## config.mk

```make
export PLATFORM = asap7
export DESIGN_NAME = cu_mc
export DESIGN_NICKNAME = d
export VERILOG_FILES = /design/src/rtl/cu_mc_pkg.sv /design/src/rtl/cu_mc_wait_ctr.sv /design/src/rtl/cu_mc.sv
export SDC_FILE = /design/constraint.sdc
export NUM_CORES = 1
export LEC_CHECK = 0
export ABC_AREA = 1
export BUFFER_PORTS_ARGS = -buffer_cell BUFx2_ASAP7_75t_R
export CORE_MARGIN = 1.2
export CORE_UTILIZATION = 45
export CORNER = BC
export DETAILED_ROUTE_END_ITERATION = 7
export HOLD_SLACK_MARGIN = 3.0
export PLACE_DENSITY = 0.87
export SLEW_MARGIN = 25
export SYNTH_ARGS = -nofsm -noshare
export SYNTH_HDL_FRONTEND = slang
export SYNTH_SLANG_ARGS = --single-unit
```

## constraint.sdc

```tcl
# times in ps, capacitances in fF
create_clock -name clk -period 180 [get_ports clk]
set_clock_uncertainty 15 [all_clocks]
set_input_delay 36 -clock clk [delete_from_list [all_inputs] [get_ports clk]]
set_output_delay 36 -clock clk [all_outputs]
set_load 1 [all_outputs]
```

## src/rtl/cu_mc_pkg.sv

```systemverilog
// Shared types and constants for the multi-cycle control unit.
// Contents: controller state encoding, opcode map, PC-op and write-back mux codes.
package cu_mc_pkg;

    localparam int unsigned CU_OPW = 7;

    typedef enum logic [2:0] {
        ST_RST = 3'd0,
        ST_INF = 3'd1,
        ST_EX0 = 3'd2,
        ST_XL1 = 3'd3,
        ST_HLT = 3'd4,
        ST_ERR = 3'd5
    } cu_state_t;

    // Opcodes with non-default decode; every other value executes as an ALU op.
    typedef enum logic [CU_OPW-1:0] {
        OP_LD  = 7'b0010000,
        OP_IOR = 7'b0010001,
        OP_ST  = 7'b0100000,
        OP_IOW = 7'b0100001,
        OP_ADI = 7'b1000010,
        OP_LDI = 7'b1001100,
        OP_BRZ = 7'b1100000,
        OP_BRN = 7'b1100001,
        OP_JMP = 7'b1110000,
        OP_XXL = 7'b1111110,
        OP_HAL = 7'b1111111
    } opcode_t;

    localparam logic [1:0] PS_HOLD = 2'b00;
    localparam logic [1:0] PS_INC  = 2'b01;
    localparam logic [1:0] PS_BR   = 2'b10;
    localparam logic [1:0] PS_JMP  = 2'b11;

    localparam logic [1:0] MD_FU   = 2'b00;
    localparam logic [1:0] MD_MEM  = 2'b01;
    localparam logic [1:0] MD_IO   = 2'b10;

    localparam logic [3:0] FS_ZERO = 4'b0000;
    localparam logic [3:0] FS_XXL  = 4'b1110;

endpackage

```

## src/rtl/cu_mc_wait_ctr.sv

```systemverilog
// cu_wait_ctr: up-counter with synchronous clear and a limit comparator.
// Ports: clk, rst_n (async active-low), i_en (count), i_clr (clear, wins over i_en),
//        i_limit (compare value), o_done_c (combinational: count equals limit).
module cu_wait_ctr #(
    parameter int unsigned W = 4
) (
    input  logic         clk,
    input  logic         rst_n,
    input  logic         i_en,
    input  logic         i_clr,
    input  logic [W-1:0] i_limit,
    output logic         o_done_c
);

    logic [W-1:0] r_cnt;

    always_ff @(posedge clk or negedge rst_n) begin
        if (!rst_n) begin
            r_cnt <= '0;
        end else if (i_clr) begin
            r_cnt <= '0;
        end else if (i_en) begin
            r_cnt <= r_cnt + W'(1);
        end
    end

    assign o_done_c = (r_cnt == i_limit);

endmodule

```

## src/rtl/cu_mc.sv

```systemverilog
// cu_mc: multi-cycle control unit. Decodes the instruction register into
// datapath / PC / memory controls, with a memory ready handshake, a bounded
// XXL loop state and sticky HLT (and, with CU_TIMEOUT_EN, ERR) states.
// Optional feature macro: CU_TIMEOUT_EN (wait-state timeout into ERR).
// Ports: clk, rst_n (async active-low); ins_in, z_in, n_in, mem_rdy_in in;
//        il_out, ps_out, rw_out, rs_out, mm_out, md_out, mb_out, fs_out,
//        wen_out (active low), iom_out, halted_out, err_out out (combinational).
module cu_mc
    import cu_mc_pkg::*;
#(
    parameter int unsigned IW     = 16,
    parameter int unsigned OPW    = CU_OPW,
    parameter int unsigned RAW    = 3,
    parameter int unsigned XL_MAX = 16
`ifdef CU_TIMEOUT_EN
    ,
    parameter int unsigned TO_LIM = 15
`endif
) (
    input  logic                 clk,
    input  logic                 rst_n,
    input  logic [IW-1:0]        ins_in,
    input  logic                 z_in,
    input  logic                 n_in,
    input  logic                 mem_rdy_in,
    output logic                 il_out,
    output logic [1:0]           ps_out,
    output logic                 rw_out,
    output logic [3*(RAW+1)-1:0] rs_out,
    output logic                 mm_out,
    output logic [1:0]           md_out,
    output logic                 mb_out,
    output logic [3:0]           fs_out,
    output logic                 wen_out,
    output logic                 iom_out,
    output logic                 halted_out,
    output logic                 err_out
);

    localparam int unsigned XLW = $clog2(XL_MAX + 1);

    cu_state_t        r_state;
    cu_state_t        w_state_nxt;
    logic [OPW-1:0]   w_op;
    logic [RAW-1:0]   w_rd;
    logic [RAW-1:0]   w_ra;
    logic [RAW-1:0]   w_rb;
    logic             w_is_mem;
    logic             w_xl_en;
    logic             w_xl_done;
    logic             w_timeout;

    assign w_op = ins_in[IW-1 -: OPW];
    assign w_rd = ins_in[3*RAW-1 -: RAW];
    assign w_ra = ins_in[2*RAW-1 -: RAW];
    assign w_rb = ins_in[RAW-1:0];

    assign w_is_mem = (w_op == OPW'(OP_LD))  || (w_op == OPW'(OP_ST)) ||
                      (w_op == OPW'(OP_IOR)) || (w_op == OPW'(OP_IOW));

    // XL1 iteration counter; held at zero outside the loop state.
    assign w_xl_en = (r_state == ST_XL1);

    cu_wait_ctr #(.W(XLW)) u_xl_ctr (
        .clk      (clk),
        .rst_n    (rst_n),
        .i_en     (w_xl_en),
        .i_clr    (!w_xl_en),
        .i_limit  (XLW'(XL_MAX - 1)),
        .o_done_c (w_xl_done)
    );

`ifdef CU_TIMEOUT_EN
    localparam int unsigned TOW = $clog2(TO_LIM + 1);

    logic w_to_en;
    logic w_to_done;

    // Consecutive wait cycles in fetch or a stalled memory op; any ready clears it.
    assign w_to_en = !mem_rdy_in &&
                     ((r_state == ST_INF) || ((r_state == ST_EX0) && w_is_mem));

    cu_wait_ctr #(.W(TOW)) u_to_ctr (
        .clk      (clk),
        .rst_n    (rst_n),
        .i_en     (w_to_en),
        .i_clr    (!w_to_en),
        .i_limit  (TOW'(TO_LIM)),
        .o_done_c (w_to_done)
    );

    assign w_timeout = w_to_en && w_to_done;
    assign err_out   = (r_state == ST_ERR);
`else
    assign w_timeout = 1'b0;
    assign err_out   = 1'b0;
`endif

    // State register.
    always_ff @(posedge clk or negedge rst_n) begin
        if (!rst_n) begin
            r_state <= ST_RST;
        end else begin
            r_state <= w_state_nxt;
        end
    end

    // Next-state logic.
    always_comb begin
        w_state_nxt = r_state;
        case (r_state)
            ST_RST: w_state_nxt = ST_INF;
            ST_INF: begin
                if (mem_rdy_in)     w_state_nxt = ST_EX0;
                else if (w_timeout) w_state_nxt = ST_ERR;
            end
            ST_EX0: begin
                if (w_is_mem) begin
                    if (mem_rdy_in)     w_state_nxt = ST_INF;
                    else if (w_timeout) w_state_nxt = ST_ERR;
                end else if (w_op == OPW'(OP_HAL)) begin
                    w_state_nxt = ST_HLT;
                end else if ((w_op == OPW'(OP_XXL)) && !z_in) begin
                    w_state_nxt = ST_XL1;
                end else begin
                    w_state_nxt = ST_INF;
                end
            end
            ST_XL1: begin
                if (z_in || w_xl_done) w_state_nxt = ST_INF;
            end
            ST_HLT:  w_state_nxt = ST_HLT;
            ST_ERR:  w_state_nxt = ST_ERR;
            default: w_state_nxt = ST_RST;
        endcase
    end

    // Output decode: Moore on state, Mealy on instruction, flags and ready.
    always_comb begin
        il_out     = 1'b0;
        ps_out     = PS_HOLD;
        rw_out     = 1'b0;
        rs_out     = '0;
        mm_out     = 1'b0;
        md_out     = MD_FU;
        mb_out     = 1'b0;
        fs_out     = FS_ZERO;
        wen_out    = 1'b1;
        iom_out    = 1'b0;
        halted_out = 1'b0;
        case (r_state)
            ST_INF: il_out = mem_rdy_in;
            ST_EX0: begin
                ps_out = PS_INC;
                rw_out = 1'b1;
                rs_out = {1'b0, w_rd, 1'b0, w_ra, 1'b0, w_rb};
                fs_out = w_op[3:0];
                case (w_op)
                    OPW'(OP_LD):  md_out = MD_MEM;
                    OPW'(OP_IOR): begin md_out = MD_IO; iom_out = 1'b1; end
                    OPW'(OP_ST):  begin rw_out = 1'b0; wen_out = 1'b0; end
                    OPW'(OP_IOW): begin rw_out = 1'b0; wen_out = 1'b0; iom_out = 1'b1; end
                    OPW'(OP_LDI), OPW'(OP_ADI): mb_out = 1'b1;
                    OPW'(OP_BRZ): begin rw_out = 1'b0; ps_out = z_in ? PS_BR : PS_INC; end
                    OPW'(OP_BRN): begin
                        rw_out = 1'b0;
                        ps_out = n_in ? PS_BR : PS_INC;
                        fs_out = FS_ZERO;
                    end
                    OPW'(OP_JMP): begin rw_out = 1'b0; ps_out = PS_JMP; end
                    OPW'(OP_HAL): begin rw_out = 1'b0; ps_out = PS_HOLD; end
                    OPW'(OP_XXL): begin
                        rw_out = 1'b0;
                        ps_out = PS_HOLD;
                        fs_out = FS_XXL;
                        rs_out = '0;
                        mm_out = 1'b1;
                    end
                    default: ;
                endcase
                // Stalled transfer: suppress side effects, keep the rest of the decode stable.
                if (w_is_mem && !mem_rdy_in) begin
                    rw_out  = 1'b0;
                    wen_out = 1'b1;
                    ps_out  = PS_HOLD;
                end
            end
            ST_XL1: begin
                rs_out = '0;
                mm_out = 1'b1;
                fs_out = FS_XXL;
                rw_out = 1'b1;
                ps_out = (z_in || w_xl_done) ? PS_INC : PS_HOLD;
            end
            ST_HLT:  halted_out = 1'b1;
            default: ;
        endcase
    end

endmodule
```

==> flow_summary.yaml, run 1 <==
timing:
  grt_setup_unrepaired: "true"
  setup_viol: 24
  worst_slew_pin_slew_ps: 40.17
  fin_setup_tns_ps: -881.8
  drv_slew: 0
  max_freq_ghz: 4.524
  period_needed_ps: 221.0
  fin_crit_sh_pct: 122.8
  hold_viol_final: 0
  fin_ws_ps: -41.02
  slew_headroom_pct: 87.45
drt:
  drt-initial-drc-count: 20
  wl_m3_um: 217
  wl_per_cell_um: 1.554
  vias_per_cell: 5.733
  wl_m2_um: 122
  postRouteAntennaNets: 0
  drc: 0
  via_count: 1479
  wl_m4_um: 36
  first_pass_iters: 2
  routed_wirelength_um: 401
power_and_ir_drop:
  clkPwrFrac_pct: 7.2
  intPower_w: 0.0003648
  power_density_nw_per_um2: 27080
  pwr-share-seq_pct: 14.7
  p_leak_nw: 15.34
  pwr-share-comb_pct: 78.1
  p_sw_w: 0.0002575
  peakVddDrop_mv: 18.06
  swShare_pct: 41.37
cells_and_area:
  fin_area_um2: 22.98
  syn_to_final_growth_pct: 53.01
  final_layout_size_suffix_gt1_share_pct: 53.21
  diodes: 0
  nNetsFinal: 241
floorplanning:
  core_area_um2: 30.91
  io_pins: 49
  die_area_um2: 66.85
  die-height_um: 8.176
  start_util_pct: 48.58
  num_rows: 20
  die_x_um: 8.176
placement:
  post-dp-hpwl_um: 338.4
  portBuffers: 44
  gp_congestion: 0.4945
  postPlaceCellArea_um2: 21.52
synth:
  synthCells: 136
  avgSynthCellArea_um2: 0.1104
  yosysUniqueCellTypes: 27
  synthArstFlopShare_pct: 100.0
  synth_top_flop_cell: "DFFASRHQNx1"
  yosys_warnings: 1
  syn_area_um2: 15.02
  synth_seq_cells: 8
  seq_area_frac_synth_pct: 20.19
clock_network:
  cts-htree-levels: 1
  cts_buffer_depth: 2
  clk_pin_slew_ps: 11
  cts_tree: "built"
  cts_root_buf: "BUFx2"
  cts_sinks: 8
  clkLatencyLatePin_ps: 28
  cts_buffers: 3
status:
  status: "finished, violations left"
  violations: "setup timing"
setup_path:
  worst_setup_path_start_kind: "flip-flop"
  reg2reg_from: "r_state[0]"
  path_class: "flip-flop to output port"
  worst-r2r-setup-slack_ps: 0.3
  endpoint_kind: "output port"
  slowest_delay_ps: 54
  cp.required_ps: 129
  worstPathArrival_ps: 170
  crit_start: "r_state[0]"
  crit_slowest_cell: "DFFASRHQNx1"
  worst-path-max-fanout: 7
  cp_cell_sequence: "NAND2x2 > NOR2x2 > BUFx3 > AO21x1 > BUFx2"
worst_hold_path:
  hold_path_class: "input pin to async pin"
run:
  drv_cap: 0
global_routing:
  grt_overflow_total: 0
  grt_first_pass_wirelength_um: 648
  grt_pass1_vias: 1467
  grt_max_degree: 13
  grt_use_total_pct: 7.381
==> power groups by stage <==
| stage | sequential (W) | combinational, W | clock [W] |
|---|---|---|---|
| after floorplan | 0.0000980 | 0.000251 | 0 |
| after global placement | 0.0000926 | 0.000402 | 0 |
| after detailed placement | 0.0000931 | 0.000409 | 0 |
| after CTS | 0.0000917 | 0.000460 | 0.0000451 |
| after global routing | 0.0000926 | 0.000507 | 0.0000473 |
| final | 0.0000917 | 0.000486 | 0.0000446 |
==> worst max-delay path: cells and delay by family, from the launching register on <==
family / cells / cell delay (ps)
simple gates: 2 / 38
buf+inv: 2 / 33
compound gates: 1 / 15
flops: 1 / 54
==> layout make-up <==
type | instances | area [um2]
Clock buffer | 3 | 0.2187
Sequential cell | 8 | 3.033
Fill cell | 176 | 7.932
Tie cell | 12 | 0.5249
Inverter | 20 | 1.079
Timing Repair Buffer | 78 | 6.780
Tap cell | 40 | 1.166
Multi-Input combinational cell | 97 | 10.18
==> routing by layer <==
metal / vias up / part of all wire, % / global-route usage, %
M7: - / 0 / 0
M6: 0 / 0 / 0
M5: 0 / 6.0 / 2.673
M4: 33 / 9.0 / 3.008
M3: 91 / 54 / 17.43
M2: 770 / 30 / 12.55
M1: 585 / - / -
==> sequential cells by signal (all words and copies together), names as in the netlist <==
signal and cells:
r_state 3, u_xl_ctr.r_cnt 5
==> cell families (layout without fill, tap and decap cells) <==
logic type	after synthesis	in the layout	synth area share, %
AOI/OAI and AO/OA	21	21	14.76
other	2	12	0.5825
DFF	8	8	20.19
xor gates and xnor gates	1	1	1.068
buffers and inverters	29	101	13.01
and+or+nand+nor	75	75	50.39
==> timing repair <==
action	in CTS	in global routing
setup buffers	3	6
endpoints found under the hold margin	8	0
setup endpoints to repair	24	27
cloned	0	1
hold buffers	2	0
pin swaps	5	12
resized for setup	24	5
==> path summary, 6_finish.rpt <==
| path | end | cells past startpoint |
|---|---|---|
| worst min register to register | u_xl_ctr.r_cnt[2] | 2 |
| worst max-delay path | fs_out[2] | 5 |
| worst max register to register | u_xl_ctr.r_cnt[2] | 6 |
| min in group clk | r_state[1] | 5 |
| worst min-delay path | u_xl_ctr.r_cnt[0] | 3 |
| max in group asynchronous | u_xl_ctr.r_cnt[2] | 3 |
==> synth_stat cells, types with 2 or more instances <==
cell | number | area, um2
OA21x2 | 4 | 0.4082
AND2x2 | 4 | 0.3499
DFFASRHQNx1 | 8 | 3.033
AND4x1 | 2 | 0.2041
AO21x1 | 6 | 0.5249
BUFx6f | 3 | 0.4374
NAND2x2 | 6 | 0.8748
NAND3x1 | 4 | 0.6415
AOI21x1 | 4 | 0.4666
NAND2x1 | 17 | 1.487
OAI21x1 | 5 | 0.5832
INVx1 | 11 | 0.4811
BUFx2 | 4 | 0.2916
BUFx3 | 2 | 0.1750
AND3x1 | 19 | 1.662
NOR2x1 | 16 | 1.400
INVx2 | 8 | 0.4666
NOR2x2 | 4 | 0.5832
==> stage by stage <==
stage                     setup WS [ps]  utilization [%]  hold slack (ps)  power (W)  cells
after floorplan                  -6.320                -            4.097  0.0003489    146
after global placement           -26.40            69.62            26.23  0.0004949    248
after detailed placement         -31.92            69.62            26.20  0.0005018    248
after CTS                        -39.75            73.02            13.06  0.0005972    255
after global routing             -45.24            74.34            12.67  0.0006467    258
final                            -41.02            74.34            13.06  0.0006223    258
==> cell usage in the layout (no fill, tap or decap), drive strengths merged <==
cell type,instances
XOR2,1
DFFASRHQN,8
OR4,1
NOR2,20
NAND2,23
TIEHI,8
AND2,5
AO32,1
OR5,1
OAI21,5
AND3,19
TIELO,4
BUF,81
AND4,2
INV,20
NAND3,4
OA21,4
AO21,6
OA211,1
AOI21,4
Note: power is estimated with default switching activity, not from simulation.
==> run 2, diff against run 1 <==
--- a/config.mk
+++ b/config.mk
@@ -7,7 +7,7 @@
 export LEC_CHECK = 0
 export ABC_AREA = 1
 export BUFFER_PORTS_ARGS = -buffer_cell BUFx2_ASAP7_75t_R
-export CORE_MARGIN = 1.2
+export CORE_MARGIN = 1.5
 export CORE_UTILIZATION = 45
 export CORNER = BC
 export DETAILED_ROUTE_END_ITERATION = 7
==> flow_summary.yaml, run 2 (same netlist as run 1, synthesis figures left out) <==
setup_path:
  endpoint_kind: "output port"
  crit_start: "r_state[1]"
  cp_cell_sequence: "INVx2 > NAND2x2 > NOR2x2 > BUFx3 > AND4x1 > BUFx2"
  slowest_delay_ps: 46
  crit_family: "simple AND/OR/NAND/NOR gates"
  reg2reg_from: "r_state[1]"
  crit_slowest_cell: "DFFASRHQNx1"
  worst-path-buf-inv: 3
  cp.required_ps: 129
  worst-path-max-fanout: 7
  worstPathArrival_ps: 168
  path_class: "flip-flop to output port"
  worst_setup_path_start_kind: "flip-flop"
drt:
  postRouteAntennaNets: 0
  routed_wirelength_um: 417
  drt-initial-drc-count: 9
  first_pass_iters: 3
  vias_per_cell: 5.431
  drc: 0
  wl_per_cell_um: 1.592
  via_count: 1423
timing:
  grt_setup_unrepaired: "true"
  fin_crit_sh_pct: 121.9
  max_freq_ghz: 4.559
  drv_slew: 0
  fin_setup_tns_ps: -831.2
  slew_headroom_pct: 87.95
  whs_ps: 13.08
  period_needed_ps: 219.3
  setup_viol: 27
  hold_viol_final: 0
  fin_ws_ps: -39.35
  worst_slew_pin_slew_ps: 38.55
floorplanning:
  num_rows: 20
  io_pins: 49
  start_util_pct: 48.58
  die-height_um: 8.776
  die_x_um: 8.776
  core_area_um2: 30.91
  die_area_um2: 77.02
clock_network:
  cts_root_buf: "BUFx2"
  cts-htree-levels: 1
  cts_buffers: 3
  cts_buffer_depth: 2
  clkLatencyLatePin_ps: 27
  cts_sinks: 8
  cts_tree: "built"
  clk_pin_slew_ps: 11
global_routing:
  grt_use_total_pct: 6.810
  grt.m4_usage_pct: 3.883
  grtUsagem3_pct: 16.34
  grt_pass1_vias: 1509
  grt_overflow_total: 0
  busiest_layer: "M3"
  m2_usage_pct: 10.43
  grt_first_pass_wirelength_um: 681
  grt_max_degree: 13
cells_and_area:
  layout_commonest_cell: "BUFx3"
  nNetsFinal: 245
  diodes: 0
  largest_registers: "u_xl_ctr.r_cnt: 5 flops, r_state: 3 flops"
  final_layout_size_suffix_gt1_share_pct: 54.05
  top_register: "u_xl_ctr.r_cnt"
  utilization_pct: 75.90
  fill_cells: 170
  final_cell_mix: "48 x BUFx3, 29 x BUFx2, 19 x AND3x1"
  syn_to_final_growth_pct: 56.22
  largest_reg_flops: 5
placement:
  dp_worst_setup_slack_ps: -28.84
  portBuffers: 44
  gp_congestion: 0.5273
  post-dp-hpwl_um: 358
status:
  status: "finished, violations left"
  violations: "setup timing"
power_and_ir_drop:
  power_density_nw_per_um2: 27140
  peakVddDrop_mv: 16.53
  total_power_w: 0.0006368
  p_leak_nw: 15.93
run:
  drv_cap: 0
worst_hold_path:
  hold_path_class: "input pin to async pin"
==> run 2: cell types whose count changed in the layout (fill, tap and decap cells not counted), sizes merged <==
cell  change
BUF       +4
==> run 2: area by class of cell <==
type                    count  area (um2)  area share [%]
multi-input cells          97       10.18           43.38
repair buffers             82       7.232           30.83
flip-flops and latches      8       3.033           12.93
well taps                  40       1.166           4.972
inverters                  20       1.108           4.723
tie cells                  12      0.5249           2.237
clock buffers               3      0.2187          0.9323
==> run 2: final timing paths <==
kind	end	slack, ps	depth (start not counted)
setup reg to reg	u_xl_ctr.r_cnt[2]	-14	8
max in group asynchronous	u_xl_ctr.r_cnt[4]	125	3
hold reg to reg	u_xl_ctr.r_cnt[2]	44	2
setup / recovery	md_out[0]	-39	6
min in group clk	r_state[1]	23	5
hold / removal	u_xl_ctr.r_cnt[0]	13	3
==> run 2: routing by layer <==
layer	vias to the layer above	routed length, um
M3	85	233
M7	-	0
M2	714	111
M4	31	47
M5	0	25
M6	0	0
M1	593	-
==> run 2: repair_timing <==
item	in CTS	in global routing
setup buffers	6	3
cloned	0	1
gates resized for setup	26	10
hold endpoints to repair	8	0
pin swaps	3	8
endpoints found under the setup margin	24	27
hold buffers	2	0
==> run 2: per-stage QoR <==
step	cell area, um2	std cells
final	23.46	262
after global routing	23.46	262
after CTS	23.05	260
after detailed placement	21.61	249
after global placement	21.61	249
after floorplan	15.57	146
==> run 2: worst register-to-register path: cells and delay by family, from the launching register on <==
family	cells	stage delay (ps)
buffers and inverters	5	68
AOI/OAI and AO/OA	2	32
DFF	1	46
and+or+nand+nor	1	20
==> run 2: power by group <==
part / internal, W / switching, W
combinational: 0.000274 / 0.000226
sequential: 0.0000759 / 0.0000162
clock: 0.0000223 / 0.0000218
==> run 3, diff against run 2 <==
--- a/config.mk
+++ b/config.mk
@@ -12,7 +12,7 @@
 export CORNER = BC
 export DETAILED_ROUTE_END_ITERATION = 7
 export HOLD_SLACK_MARGIN = 3.0
-export PLACE_DENSITY = 0.87
+export PLACE_DENSITY = 0.78
 export SLEW_MARGIN = 25
 export SYNTH_ARGS = -nofsm -noshare
 export SYNTH_HDL_FRONTEND = slang
==> flow_summary.yaml, run 3 (same netlist as run 1, synthesis figures left out) <==
power_and_ir_drop:
  power_density_nw_per_um2: 26230
  peakVddDrop_mv: 19.48
  total_power_w: 0.0006058
  p_leak_nw: 15.50
cells_and_area:
  top_register: "u_xl_ctr.r_cnt"
  final_layout_size_suffix_gt1_share_pct: 53.21
  syn_to_final_growth_pct: 53.79
  largest_registers: "u_xl_ctr.r_cnt: 5 flops, r_state: 3 flops"
  final_cell_mix: "48 x BUFx3, 26 x BUFx2, 19 x AND3x1"
  utilization_pct: 74.72
  diodes: 0
  fin_cells: 258
  fill_cells: 171
  nNetsFinal: 241
  largest_reg_flops: 5
  layout_commonest_cell: "BUFx3"
status:
  violations: "setup timing"
  status: "finished, violations left"
placement:
  dp_worst_setup_slack_ps: -28.00
  post-dp-hpwl_um: 323.5
  gp_congestion: 0.5155
  placedCellCount: 244
  portBuffers: 44
setup_path:
  crit_family: "simple AND/OR/NAND/NOR gates"
  crit_slowest_cell: "DFFASRHQNx1"
  path_class: "flip-flop to output port"
  worstPathArrival_ps: 167
  worst-path-buf-inv: 1
  worst-path-max-fanout: 5
  crit_start: "r_state[0]"
  worst_setup_path_start_kind: "flip-flop"
  cp_cell_sequence: "NAND2x2 > NOR2x2 > AND2x4 > OAI21x1 > NAND2x2 > BUFx3"
  reg2reg_from: "r_state[0]"
  cp.required_ps: 129
  endpoint_kind: "output port"
  crit_top_cell: "NAND2x2"
  slowest_delay_ps: 56
global_routing:
  grt_max_degree: 11
  grt_pass1_vias: 1489
  grt_use_total_pct: 6.332
  grt_first_pass_wirelength_um: 641
  grt_overflow_total: 0
clock_network:
  cts_root_buf: "BUFx2"
  cts_buffer_depth: 2
  cts_sinks: 8
  cts-htree-levels: 1
  cts_tree: "built"
  clk_pin_slew_ps: 11
  cts_buffers: 3
  clkLatencyLatePin_ps: 27
timing:
  slew_headroom_pct: 86.92
  max_freq_ghz: 4.593
  fin_setup_tns_ps: -795.2
  hold_viol_final: 0
  period_needed_ps: 217.7
  fin_crit_sh_pct: 121.0
  grt_setup_unrepaired: "true"
  setup_viol: 26
  drv_slew: 0
  worst_slew_pin_slew_ps: 41.85
  fin_ws_ps: -37.74
drt:
  routed_wirelength_um: 381
  first_pass_iters: 2
  drt-initial-drc-count: 6
  wl_per_cell_um: 1.477
  postRouteAntennaNets: 0
  vias_per_cell: 5.535
  drc: 0
  via_count: 1428
floorplanning:
  num_rows: 20
  io_pins: 49
  die-height_um: 8.776
  die_area_um2: 77.02
  start_util_pct: 48.58
  die_x_um: 8.776
  core_area_um2: 30.91
run:
  drv_cap: 0
worst_hold_path:
  hold_path_class: "input pin to async pin"
run 3: changes by cell type in the layout (fill, tap and decap cells not counted), sizes merged:
cell	delta
BUF	-5
NOR2	+1
run 3: repair_timing:
item | in CTS | in global routing
hold buffers | 2 | 0
setup buffers | 8 | 4
cloned | 1 | 0
resized for setup | 26 | 12
endpoints found under the setup margin | 24 | 27
pin swaps | 10 | 12
hold endpoints to repair | 8 | 0
run 3: worst register-to-register path, stage by stage, from the launching register on:
cell	delay (ps)
DFFASRHQNx1	56
INVx2	13
AND3x1	21
BUFx6f	16
BUFx6f	15
OA21x2	16
OA21x2	15
run 3: layout make-up:
type,instances,area [um2],area share [%]
clock buffers,3,0.2187,0.9470
inverters,20,1.079,4.672
multi-input cells,98,10.32,44.70
flip-flops and latches,8,3.033,13.13
well taps,40,1.166,5.051
tie cells,12,0.5249,2.273
repair buffers,77,6.751,29.23
run 3: worst paths after layout:
kind                                     end  cells past startpoint  slack (ps)
min                        u_xl_ctr.r_cnt[1]                      3          13
max in group asynchronous         r_state[2]                      3         125
min in group clk                  r_state[1]                      5          24
max                                ps_out[0]                      6         -38
max reg2reg                u_xl_ctr.r_cnt[2]                      6          -1
min reg2reg                u_xl_ctr.r_cnt[1]                      2          33
run 3: through the flow:
stage	hold WS [ps]	cell area [um2]
2_1_floorplan	4.097	15.57
3_3_place_gp	26.24	21.05
3_5_place_dp	26.25	21.05
4_1_cts	12.66	22.79
5_1_grt	13.35	23.09
6_report	13.01	23.09
run 3: report_power, final:
| group | internal, W | leakage, nW | switching (W) |
|---|---|---|---|
| Sequential | 0.0000759 | 0.858 | 0.0000174 |
| Combinational | 0.000255 | 14.5 | 0.000214 |
| Clock | 0.0000223 | 0.130 | 0.0000214 |
run 3: routing by layer:
| layer | GRT usage, % | routed length, um | vias to the layer above |
|---|---|---|---|
| M1 | - | - | 586 |
| M2 | 10.95 | 120 | 724 |
| M3 | 14.31 | 195 | 79 |
| M4 | 1.649 | 24 | 39 |
| M5 | 3.773 | 40 | 0 |
| M6 | 0 | 0 | 0 |
| M7 | 0 | 0 | - |
